$ cat config.mk
export PLATFORM = ihp-sg13g2
export DESIGN_NAME = video_ula
export DESIGN_NICKNAME = d
export VERILOG_FILES = /design/src/rtl/zx48_video_pkg.sv /design/src/rtl/ula_shifter.sv /design/src/rtl/video_ula.sv
export SDC_FILE = /design/constraint.sdc
export NUM_CORES = 1
export LEC_CHECK = 0
export ABC_AREA = 1
export ABC_CLOCK_PERIOD_IN_PS = 4300
export CAP_MARGIN = 20
export CORE_MARGIN = 17
export CORE_UTILIZATION = 50
export DETAILED_ROUTE_END_ITERATION = 10
export DONT_BUFFER_PORTS = 1
export GPL_TIMING_DRIVEN = 0
export PLACE_DENSITY = 0.68
export RECOVER_POWER = 100
export SYNTH_ARGS = -nofsm -noshare
export SYNTH_HDL_FRONTEND = slang
export SYNTH_SLANG_ARGS = --single-unit
$ cat constraint.sdc
create_clock -name clock -period 4.3 [get_ports clock]
set_input_delay 0.43 -clock clock [delete_from_list [all_inputs] [get_ports clock]]
set_output_delay 0.43 -clock clock [all_outputs]
set_load 0.02 [all_outputs]
$ cat src/rtl/zx48_video_pkg.sv
// ZX48 video timing constants, display-file address mapping and pixel colour mux.
package zx48_video_pkg;
  localparam logic [8:0] HLEN_DEF         = 9'd448;
  localparam logic [8:0] VLEN_DEF         = 9'd312;
  localparam logic [8:0] INT_LEN_DEF      = 9'd64;
  localparam logic [8:0] DISP_W           = 9'd256;
  localparam logic [8:0] DISP_H_DEF       = 9'd192;
  localparam logic [8:0] HBLANK_FIRST     = 9'd320;
  localparam logic [8:0] HBLANK_LAST      = 9'd415;
  localparam logic [8:0] HSYNC_FIRST      = 9'd344;
  localparam logic [8:0] HSYNC_LAST       = 9'd375;
  localparam logic [8:0] VBLANK_FIRST_DEF = 9'd248;
  localparam logic [8:0] VBLANK_LINES     = 9'd8;
  localparam logic [8:0] VSYNC_LINES      = 9'd4;
  localparam logic [8:0] FETCH_LEAD       = 9'd8;

  typedef struct packed {
    logic hsync;
    logic vsync;
    logic blank;
    logic int_n;
  } sync_t;

  // Bitmap rows are interleaved: third, pixel row within cell, cell row.
  function automatic logic [12:0] bitmap_addr(input logic [7:0] line, input logic [4:0] col);
    return {line[7:6], line[2:0], line[5:3], col};
  endfunction

  function automatic logic [12:0] attr_addr(input logic [7:0] line, input logic [4:0] col);
    return {3'b110, line[7:3], col};
  endfunction

  function automatic logic [3:0] pixel_colour(input logic pix, input logic [7:0] attr,
                                              input logic flash);
    logic ink_sel;
    ink_sel = pix ^ (attr[7] & flash);
    return {attr[6], ink_sel ? attr[2:0] : attr[5:3]};
  endfunction
endpackage

$ cat src/rtl/ula_shifter.sv
// Pixel shift register and attribute latch; presents the colour of the current pixel.
module ula_shifter
  import zx48_video_pkg::*;
(
  input  logic       clock,
  input  logic       reset,
  input  logic       load,
  input  logic [7:0] bitmap,
  input  logic [7:0] attr_in,
  input  logic       flash,
  output logic [3:0] colour
);
  logic [7:0] sh, attr;

  always_ff @(posedge clock or negedge reset) begin
    if (!reset) begin
      sh   <= '0;
      attr <= '0;
    end else if (load) begin
      sh   <= bitmap;
      attr <= attr_in;
    end else begin
      sh <= {sh[6:0], 1'b0};
    end
  end

  assign colour = pixel_colour(sh[7], attr, flash);
endmodule

$ cat src/rtl/video_ula.sv
// ZX48 ULA video stage: beam counters, sync/blank/INT decode, display-file fetch, colour out.
module video_ula
  import zx48_video_pkg::*;
#(
  parameter logic [8:0] HLEN         = HLEN_DEF,
  parameter logic [8:0] VLEN         = VLEN_DEF,
  parameter logic [8:0] INT_LEN      = INT_LEN_DEF,
  parameter logic [8:0] DISP_H       = DISP_H_DEF,
  parameter logic [8:0] VBLANK_FIRST = VBLANK_FIRST_DEF,
  parameter int         FLASH_BIT    = 4
) (
  input  logic        clock,
  input  logic        reset,
  input  logic [2:0]  border,
  input  logic [7:0]  vd,
  output logic [12:0] va,
  output logic        hsync,
  output logic        vsync,
  output logic        blank,
  output logic        int_n,
  output logic [3:0]  rgbi,
  output logic [8:0]  hcount,
  output logic [8:0]  vcount
);
  logic [8:0] hc, vc;
  logic [4:0] frame;
  logic       hc_last, vc_last;

  assign hc_last = (hc == HLEN - 9'd1);
  assign vc_last = (vc == VLEN - 9'd1);

  always_ff @(posedge clock or negedge reset) begin
    if (!reset) begin
      hc    <= '0;
      vc    <= '0;
      frame <= '0;
    end else begin
      hc <= hc_last ? 9'd0 : hc + 9'd1;
      if (hc_last) begin
        vc <= vc_last ? 9'd0 : vc + 9'd1;
        if (vc_last) frame <= frame + 5'd1;
      end
    end
  end

  // Fetch runs one column (8 clocks) ahead of the beam, wrapping into the next line.
  logic [9:0] fsum;
  logic [8:0] fc, fl;
  logic       fetch_en;

  always_comb begin
    fsum = {1'b0, hc} + 10'(FETCH_LEAD);
    if (fsum >= {1'b0, HLEN}) fsum = fsum - {1'b0, HLEN};
    fc = fsum[8:0];
    fl = vc;
    if (hc >= HLEN - FETCH_LEAD) fl = vc_last ? 9'd0 : vc + 9'd1;
    fetch_en = (fc < DISP_W) && (fl < DISP_H);
  end

  logic [7:0] bm_lat, at_lat;

  always_ff @(posedge clock or negedge reset) begin
    if (!reset) begin
      va     <= '0;
      bm_lat <= '0;
      at_lat <= '0;
    end else if (fetch_en) begin
      case (fc[2:0])
        3'd0:    va     <= bitmap_addr(fl[7:0], fc[7:3]);
        3'd1:    va     <= attr_addr(fl[7:0], fc[7:3]);
        3'd2:    bm_lat <= vd;
        3'd3:    at_lat <= vd;
        default: ;
      endcase
    end
  end

  // At the last pixel of a column, fetch_en already describes the column about to start.
  logic [3:0] pix;

  ula_shifter u_shifter (
    .clock  (clock),
    .reset  (reset),
    .load   (hc[2:0] == 3'd7),
    .bitmap (fetch_en ? bm_lat : 8'h00),
    .attr_in(fetch_en ? at_lat : 8'h00),
    .flash  (frame[FLASH_BIT]),
    .colour (pix)
  );

  logic  disp, vblank;
  sync_t nxt;

  always_comb begin
    disp      = (hc < DISP_W) && (vc < DISP_H);
    vblank    = (vc >= VBLANK_FIRST) && (vc < VBLANK_FIRST + VBLANK_LINES);
    nxt.hsync = !((hc >= HSYNC_FIRST) && (hc <= HSYNC_LAST));
    nxt.vsync = !((vc >= VBLANK_FIRST) && (vc < VBLANK_FIRST + VSYNC_LINES));
    nxt.blank = ((hc >= HBLANK_FIRST) && (hc <= HBLANK_LAST)) || vblank;
    nxt.int_n = !((vc == VBLANK_FIRST) && (hc < INT_LEN));
  end

  always_ff @(posedge clock or negedge reset) begin
    if (!reset) begin
      hsync  <= 1'b1;
      vsync  <= 1'b1;
      blank  <= 1'b0;
      int_n  <= 1'b1;
      rgbi   <= '0;
      hcount <= '0;
      vcount <= '0;
    end else begin
      hsync  <= nxt.hsync;
      vsync  <= nxt.vsync;
      blank  <= nxt.blank;
      int_n  <= nxt.int_n;
      rgbi   <= nxt.blank ? 4'h0 : (disp ? pix : {1'b0, border});
      hcount <= hc;
      vcount <= vc;
    end
  end
endmodule

==> impl_metrics.py, run 1 <==
metrics = {
    "yosys": {
        "synthTopCellsByArea": "dfrbpq_1 63%, nand2_1 12%, nand3_1 5.3%",
        "ys_ff_latch": 94,
        "synth_flop_cell": "dfrbpq_1",
        "netlist_instances": 422,
        "ys_seq_area_frac": 0.627,
        "avgSynthCellArea_sq_um": 17.4,
        "synth_top_area_frac": 0.627,
        "yosys.cell_count.top_type": "nand2_1",
        "synthesis.nets": 435,
        "synth_largest_area_cell": "dfrbpq_1",
        "syn_area_sq_mm": 0.00735,
        "ys_types": 27,
        "synthTopCellsByCount": "124 x nand2_1, 94 x dfrbpq_1, 43 x nand3_1",
        "synth_warnings": 1,
    },
    "placed_design": {
        "dp.cells": 436,
        "place.gp.congestion": 0.483,
        "io_buffers": 0,
        "hpwl_mm": 8.43,
    },
    "clock_tree": {
        "cts_sinks": 94,
        "cts-root-buf": "buf_4",
        "clock_latency_ps": 340,
        "postCtsSetupBuffers": 0,
        "cts_hold_buf": 0,
        "clock_path_buffers": 2,
        "cts.clk_slew.worst_paths_ps": 40,
        "cts_tree": "done",
        "htreeDepth": 4,
        "cts_resized": 0,
        "numCtsBuffers": 17,
    },
    "sta": {
        "tns_ps": 0,
        "slew_headroom": 0.751,
        "min_period_ps": 2800,
        "max_freq_mhz": 357,
        "drv_fanout": 1,
        "finalCritPeriodShare": 0.651,
        "fin_skew_ps": 4.65,
        "rsz0062_at_grt": "false",
        "finalSetupViolations": 0,
        "slew_violations": 0,
        "hold_viol_final": 0,
        "worstMarginPinSlew_ps": 625,
    },
    "setup_path": {
        "crit_fanout": 8,
        "critPathKind": "flip-flop to flip-flop",
        "cp_top_family": "simple AND/OR/NAND/NOR gates",
        "cpPeakStageDelay_ps": 300,
        "crit_required_ps": 4520,
        "start_kind": "flip-flop",
        "crit_buf_inv": 7,
        "end_kind": "flip-flop",
        "path_cells": "nand2_1 > nor2_1 > inv_1 > nand2_1 > nand2_1 > dlygate4sd2_1 > buf_1 > o21ai_1 > nor2b_1 > nand2_1 > nor2b_1 > buf_8 > buf_1 > buf_1 > buf_1 > nand3_1 > nand2_1",
        "crit_top_cell": "nand2_1",
        "arrival_ps": 3020,
        "slowest_stage": "nand2_1",
    },
    "power": {
        "p_int_mw": 1.46,
        "p_leak_nw": 433,
        "peakVddDrop_v": 0.00348,
        "power.density_mw_per_mm2": 216,
        "p_sw_frac": 0.130,
        "switchingPower_uw": 219,
        "pwr-share-comb": 0.006,
        "clockPowerShare": 0.291,
        "sequentialPowerShare": 0.703,
    },
    "grt": {
        "grt_usage": 0.0687,
        "grt_pass1_wl_mm": 18.6,
        "grt_max_degree": 95,
        "first_global_vias": 2976,
        "grt_overflow": 0,
        "antenna_found_initial": 0,
    },
    "route": {
        "vias": 2885,
        "first_iter_violations": 190,
        "drc": 0,
        "wl_per_cell_microns": 25.5,
        "first_pass_iters": 4,
        "finalWirelength_mm": 11.6,
        "avgViaCountPerCell": 6.34,
        "ant_nets": 0,
    },
    "floorplanning": {
        "taps": 0,
        "die_w_microns": 155,
        "rows": 31,
        "initial_core_util": 0.520,
        "io_pins": 52,
        "core_region_area_sq_mm": 0.0141,
        "dieHeight_microns": 155,
        "dieArea_sq_mm": 0.0241,
    },
    "final_layout": {
        "syn2layout_area_growth_pct": 6.20,
        "num-fill-cells": 761,
        "nets": 468,
        "drive_gt1_frac": 0.0418,
        "n_antenna_cell": 0,
        "fin_cells": 455,
    },
    "min_path": {
        "hp-class": "input pin to asynchronous set/reset pin",
    },
    "status": {
        "status": "finished, violations left",
        "violations": "fanout limit",
    },
    "job": {
        "cap_viol_max_count": 0,
    },
}
## cell type report
class                           count  area (sq um)  area share
Buffer                             14           125      0.0160
Sequential cell                    94          4600       0.590
Inverter                           34           185      0.0237
Timing Repair Buffer               14           102      0.0130
Clock buffer                       17           392      0.0502
Clock inverter                      2          10.9     0.00140
Multi-Input combinational cell    280          2380       0.305
## worst paths after layout
| path | start | to | slack [ps] | cells past startpoint |
|---|---|---|---|---|
| hold / removal | reset | bm_lat[4] | 190 | 0 |
| setup / recovery | hc[3] | va[8] | 1500 | 17 |
| max in group asynchronous | reset | hcount[5] | 4040 | 0 |
| hold reg to reg | hc[8] | hcount[8] | 230 | 0 |
| min in group clock | vd[6] | bm_lat[6] | 200 | 2 |
| setup reg to reg | hc[3] | va[8] | 1500 | 17 |
## cells by family after synthesis
| group | Yosys count | share of synthesized area |
|---|---|---|
| and+or+nand+nor | 217 | 0.237 |
| AOI/OAI and AO/OA | 49 | 0.0637 |
| xor gates and xnor gates | 14 | 0.0277 |
| buffers and inverters | 48 | 0.0449 |
| DFF | 94 | 0.627 |
## layer usage
layer | wire (microns) | up-vias | track usage
Metal5 | 0 | - | 0
Metal4 | 208 | 0 | 0
Metal3 | 5590 | 49 | 0.116
Metal2 | 5810 | 1326 | 0.164
Metal1 | - | 1510 | -
## flip-flops by register name (all words and copies together) (netlist names), 8 cells and up
register        flops
va                 13
at_lat              8
u_shifter.attr      8
vc                  9
bm_lat              8
hc                  9
hcount              9
vcount              9
u_shifter.sh        8
## cell usage in the layout (no fill, tap or decap), types with 2 or more instances in the layout
| cell | n |
|---|---|
| a21oi_1 | 15 |
| a221oi_1 | 4 |
| buf_1 | 26 |
| buf_8 | 17 |
| dfrbpq_1 | 94 |
| inv_1 | 36 |
| nand2_1 | 127 |
| nand3_1 | 43 |
| nand4_1 | 4 |
| nor2_1 | 24 |
| nor2b_1 | 6 |
| nor3_1 | 6 |
| nor4_1 | 2 |
| o21ai_1 | 29 |
| xnor2_1 | 11 |
| xor2_1 | 3 |
## stage by stage
step	setup WS [ps]	power, mW	instance area [sq um]	utilization	hold slack, ps
floorplan	2930	1.20	7350	-	203
global placement	2660	1.20	7350	0.520	219
detailed placement	2090	1.21	7450	0.528	220
CTS	2060	1.69	7850	0.556	187
global route	1190	1.73	7800	0.553	173
finish	1500	1.68	7800	0.553	193
## power groups by stage
stage | Combinational [mW] | Sequential [mW] | Clock (mW)
3_5_place_dp | 0.00963 | 1.20 | 0
6_report | 0.00976 | 1.18 | 0.490
5_1_grt | 0.0113 | 1.18 | 0.530
4_1_cts | 0.00984 | 1.18 | 0.501
2_1_floorplan | 0.00829 | 1.19 | 0
3_3_place_gp | 0.00948 | 1.20 | 0
Note: power is estimated with default switching activity, not from simulation.
==> inputs of run 2 (changes only) <==
- ABC_CLOCK_PERIOD_IN_PS: 4300 -> 2520
- PLACE_DENSITY: 0.68 -> 0.71
- clock period: 4.3 -> 2.52 ns (I/O delays scaled with it)
==> run 2 against run 1 <==
Compared with the run above: the flow still finishes with violations (fanout limit); via count up 0.87%; sequential power increased by 71%; clock skew increased by 2.4 ps; final cell count increased by 2.6%; setup slack got worse by 1200 ps; utilization up 1.5 points; fmax increased by 28%; die area unchanged; first-iteration DRC count increased by 37%; sequential share of layout area fell by 1.6 points; register-to-register slack got worse by 1200 ps; total power up 71%; critical endpoint is now at_lat[5]; highest routed layer unchanged.
==> impl_metrics.py, run 2 (same netlist as run 1, synthesis figures left out) <==
metrics = {
    "setup_path": {
        "start_kind": "flip-flop",
        "arrival_ps": 2420,
        "crit_required_ps": 2750,
        "crit_fanout": 8,
        "end_kind": "flip-flop",
        "critPathKind": "flip-flop to flip-flop",
    },
    "power": {
        "p_total_mw": 2.89,
        "p_int_mw": 2.51,
        "sequentialPowerShare": 0.700,
        "power.density_mw_per_mm2": 360,
        "p_sw_frac": 0.130,
        "switchingPower_uw": 376,
        "peakVddDrop_v": 0.00356,
        "clockPowerShare": 0.290,
        "pwr-share-comb": 0.010,
        "p_leak_nw": 421,
    },
    "floorplanning": {
        "dieHeight_microns": 155,
        "dieArea_sq_mm": 0.0241,
        "initial_core_util": 0.520,
        "taps": 0,
        "die_w_microns": 155,
        "core_region_area_sq_mm": 0.0141,
        "rows": 31,
        "io_pins": 52,
    },
    "placed_design": {
        "hpwl_mm": 8.37,
        "io_buffers": 0,
        "dpl_worst_slack_ps": 314,
        "place.gp.congestion": 0.487,
    },
    "clock_tree": {
        "cts.clk_slew.worst_paths_ps": 40,
        "clock_path_buffers": 2,
        "cts_sinks": 94,
        "cts-root-buf": "buf_4",
        "cts_tree": "done",
        "cts_resized": 0,
        "numCtsBuffers": 17,
        "htreeDepth": 4,
        "clock_latency_ps": 340,
    },
    "sta": {
        "fin_skew_ps": 7.09,
        "min_period_ps": 2190,
        "slew_violations": 0,
        "tns_ps": 0,
        "finalCritPeriodShare": 0.868,
        "worstMarginPinSlew_ps": 581,
        "hold_viol_final": 0,
        "fin_ws_ps": 332,
        "slew_headroom": 0.768,
        "max_freq_mhz": 457,
        "drv_fanout": 1,
        "rsz0062_at_grt": "false",
        "finalSetupViolations": 0,
    },
    "final_layout": {
        "drive_gt1_frac": 0.0535,
        "nets": 480,
        "final_common_cell": "nand2_1",
        "syn2layout_area_growth_pct": 9.16,
        "n_antenna_cell": 0,
        "utilization": 0.568,
        "largest_reg_flops": 13,
        "max_flop_register": "va",
        "mostFrequentLayoutCells": "126 x nand2_1, 94 x dfrbpq_1, 43 x nand3_1, 36 x inv_1, 29 x o21ai_1",
    },
    "route": {
        "drc": 0,
        "top_layer_used": "Metal4",
        "first_iter_violations": 260,
        "first_pass_iters": 4,
        "finalWirelength_mm": 11.8,
        "dr_wl_metal3_mm": 5.50,
        "avgViaCountPerCell": 6.23,
        "wl_per_cell_microns": 25.3,
        "wl_metal4_microns": 248,
        "metal2_length_mm": 6.08,
        "ant_nets": 0,
        "vias": 2910,
    },
    "status": {
        "violations": "fanout limit",
        "status": "finished, violations left",
    },
    "grt": {
        "first_global_vias": 2921,
        "grt_usage": 0.0692,
        "grt_pass1_wl_mm": 18.7,
        "antenna_found_initial": 0,
        "grt_overflow": 0,
        "grt_max_degree": 95,
    },
    "job": {
        "cap_viol_max_count": 0,
    },
    "min_path": {
        "hp-class": "input pin to asynchronous set/reset pin",
    },
}
[run 2: cell type report]
type	instances	area, sq um
plain buffers	14	142
repair buffers	26	288
clock buffers	17	392
multi-input cells	280	2400
inverters	34	185
clock inverters	2	10.9
flip-flops and latches	94	4600
fillers	763	6100
[run 2: worst paths after layout]
| path | depth (start not counted) | to | startpoint | slack [ps] |
|---|---|---|---|---|
| setup / recovery | 17 | at_lat[5] | hc[3] | 330 |
| hold / removal | 0 | va[5] | reset | 20 |
| setup reg to reg | 17 | at_lat[5] | hc[3] | 330 |
| hold reg to reg | 0 | hcount[8] | hc[8] | 230 |
| max in group asynchronous | 0 | u_shifter.attr[7] | reset | 2440 |
| min in group clock | 2 | bm_lat[6] | vd[6] | 20 |
[run 2: layer usage]
layer	vias up	track usage
Metal5	-	0
Metal2	1327	0.170
Metal3	48	0.113
Metal1	1535	-
Metal4	0	0
[run 2: worst max-delay path: stages (launching register included)]
cell	delay, ps
dfrbpq_1	260
nand2_2	110
nor2_2	70
inv_1	60
nand2_1	60
nand2_1	100
buf_4	100
buf_1	150
o21ai_1	70
nor2b_2	180
nand2_1	100
nor2b_2	80
buf_8	90
buf_1	170
buf_8	130
buf_1	160
nand3_1	130
nand2_1	60
[run 2: power groups by stage]
stage	clock network (mW)	logic (mW)	registers, mW
final	0.837	0.0284	2.02
after global placement	0	0.0160	2.04
after CTS	0.853	0.0167	2.02
after floorplan	0	0.0141	2.04
after global routing	0.909	0.0324	2.02
after detailed placement	0	0.0165	2.04
[run 2: timing repair]
action | in CTS | in global routing
hold buffers | 0 | 11
hold endpoints to repair | 0 | 15
setup buffers | 0 | 1
endpoints found under the setup margin | 0 | 1
[run 2: stage by stage]
step                cells  cell area, sq um  hold WS, ps
finish                467              8020         16.4
global route          467              8020        0.846
CTS                   455              7850         3.09
detailed placement    436              7450          216
global placement      422              7350          213
floorplan             422              7350          203
==> inputs of run 3 (changes only) <==
- SYNTH_HIERARCHICAL: unset -> 1
==> run 3 against run 2 <==
Compared with the run above: the flow still finishes with violations (fanout limit); register-to-register slack barely moved; cell area rose by 0.48%; sequential cell count unchanged; first-iteration DRC count decreased by 18%; worst hold slack improved by 7.8 ps; clock skew down 2.8 ps; clock-buffer cell count is the same; synthesized cell count grew 0.47%; utilization down 2.4 points; largest cell class unchanged.
==> impl_metrics.py, run 3 <==
metrics = {
    "status": {
        "status": "finished, violations left",
        "violations": "fanout limit",
    },
    "power": {
        "peakVddDrop_v": 0.00369,
        "p_total_mw": 2.88,
        "p_leak_nw": 461,
        "power.density_mw_per_mm2": 357,
    },
    "final_layout": {
        "utilization": 0.544,
        "n_antenna_cell": 0,
        "num-fill-cells": 816,
        "drive_gt1_frac": 0.0633,
        "nets": 471,
        "mostFrequentLayoutCells": "109 x nand2_1, 94 x dfrbpq_1, 33 x nand3_1, 32 x inv_1, 29 x nand4_1",
        "final_common_cell": "nand2_1",
        "largest_reg_flops": 13,
        "max_flop_register": "va",
        "syn2layout_area_growth_pct": 6.29,
    },
    "sta": {
        "finalCritPeriodShare": 0.867,
        "min_period_ps": 2190,
        "max_freq_mhz": 458,
        "fin_ws_ps": 335,
        "hold_viol_final": 0,
        "drv_fanout": 1,
        "fin_hold_ws_ps": 24.2,
        "tns_ps": 0,
        "worstMarginPinSlew_ps": 313,
        "rsz0062_at_grt": "false",
        "slew_headroom": 0.875,
        "fin_skew_ps": 4.34,
        "slew_violations": 0,
        "finalSetupViolations": 0,
    },
    "yosys": {
        "synthTopCellsByCount": "106 x nand2_1, 94 x dfrbpq_1, 33 x nand3_1",
        "yosys.cell_count.top_type": "nand2_1",
        "synthesis.nets": 437,
        "syn_area_sq_mm": 0.00758,
        "synth_largest_area_cell": "dfrbpq_1",
        "synth_warnings": 4,
        "avgSynthCellArea_sq_um": 17.9,
        "synth_top_area_frac": 0.607,
        "synth_flop_cell": "dfrbpq_1",
        "netlist_instances": 424,
        "ys_types": 25,
        "synthTopCellsByArea": "dfrbpq_1 61%, nand2_1 10%, nand4_1 4.2%",
        "ys_ff_latch": 94,
        "ys_seq_area_frac": 0.607,
    },
    "grt": {
        "grt_overflow": 0,
        "grt_max_degree": 95,
        "antenna_found_initial": 0,
        "first_global_vias": 3063,
        "grt_pass1_wl_mm": 19.4,
        "grt_usage": 0.0693,
    },
    "route": {
        "first_iter_violations": 213,
        "drc": 0,
        "finalWirelength_mm": 12.0,
        "vias": 2972,
        "wl_per_cell_microns": 26.1,
        "first_pass_iters": 4,
        "ant_nets": 0,
        "avgViaCountPerCell": 6.49,
    },
    "placed_design": {
        "io_buffers": 0,
        "dpl_worst_slack_ps": 371,
        "hpwl_mm": 8.77,
        "place.gp.congestion": 0.518,
    },
    "floorplanning": {
        "core_region_area_sq_mm": 0.0148,
        "taps": 0,
        "dieHeight_microns": 157,
        "rows": 32,
        "io_pins": 52,
        "dieArea_sq_mm": 0.0247,
        "initial_core_util": 0.512,
        "die_w_microns": 157,
    },
    "setup_path": {
        "cp_top_family": "buffers and inverters",
        "crit_fanout": 8,
        "crit_top_cell": "buf_1",
        "slowest_stage": "dfrbpq_1",
        "worstSetupEndpoint": "va[1]",
        "critPathKind": "flip-flop to flip-flop",
        "reg2reg_depth": 18,
        "cpPeakStageDelay_ps": 220,
        "r2r-start": "hc[3]",
        "arrival_ps": 2400,
        "r2r_setup_slack_ps": 330,
        "path_cells": "nand2_1 > nor2_1 > inv_2 > nand2_2 > nand2_2 > buf_1 > inv_2 > buf_1 > buf_1 > nand3_1 > nand2_1 > nor2_2 > buf_4 > buf_1 > buf_4 > buf_1 > nand4_1 > nand2_1",
        "crit_buf_inv": 9,
        "crit_required_ps": 2730,
        "end_kind": "flip-flop",
        "reg2reg_to": "va[1]",
        "cp-startpoint": "hc[3]",
        "path_depth": 18,
        "start_kind": "flip-flop",
    },
    "clock_tree": {
        "cts-root-buf": "buf_4",
        "postCtsSetupBuffers": 0,
        "cts_hold_buf": 0,
        "cts.clk_slew.worst_paths_ps": 40,
        "clock_path_buffers": 2,
        "cts_resized": 0,
        "cts_tree": "done",
        "htreeDepth": 4,
        "numCtsBuffers": 17,
        "clock_latency_ps": 330,
        "cts_sinks": 94,
    },
    "job": {
        "cap_viol_max_count": 0,
    },
    "min_path": {
        "hp-class": "input pin to asynchronous set/reset pin",
    },
}
==> run 3: changes by cell type after synthesis, sizes merged, moves of 5 or more <==
cell   before  now
o21ai      29   10
nand4       4   29
nand3      43   33
mux2        0   15
nor2b       6   20
nand2     128  113
xnor2      11    6
==> run 3: through the flow <==
step / instance area, sq um / instances
floorplan: 7580 / 424
global placement: 7580 / 424
detailed placement: 7690 / 439
CTS: 8090 / 458
global route: 8060 / 458
finish: 8060 / 458
==> run 3: layer usage <==
metal   vias up  wire (microns)  global-route usage
Metal2     1339            6040               0.169
Metal3       93            5410               0.111
Metal1     1540               -                   -
Metal4        0             502             0.00351
Metal5        -               0                   0
==> run 3: final cells by class <==
cell class	instances	area, sq um	area share
inverters	32	178	0.0221
plain buffers	16	185	0.0230
clock inverters	2	10.9	0.00135
flip-flops and latches	94	4600	0.571
clock buffers	17	392	0.0486
repair buffers	15	109	0.0135
multi-input cells	282	2580	0.320
==> run 3: kinds of logic (layout without fill, tap and decap cells) <==
group | after synthesis | after routing | share of synthesized area
mux | 15 | 15 | 0.0359
flops | 94 | 94 | 0.607
xor+xnor | 10 | 10 | 0.0191
compound gates | 29 | 29 | 0.0347
buf+inv | 48 | 82 | 0.0491
simple gates | 228 | 228 | 0.254
==> run 3: how the worst min path moves through the flow <==
stage	end	slack, ps	cells after the start
detailed placement	hcount[5]	220	0
floorplan	hcount[5]	200	0
finish	rgbi[3]	20	0
global placement	hcount[5]	220	0
CTS	rgbi[1]	10	2
global route	bm_lat[6]	4	2
==> run 3: report_power, final <==
group / switching [mW] / internal [mW]
clock: 0.349 / 0.481
sequential: 0.0105 / 2.01
combinational: 0.00916 / 0.0160
total: 0.369 / 2.51
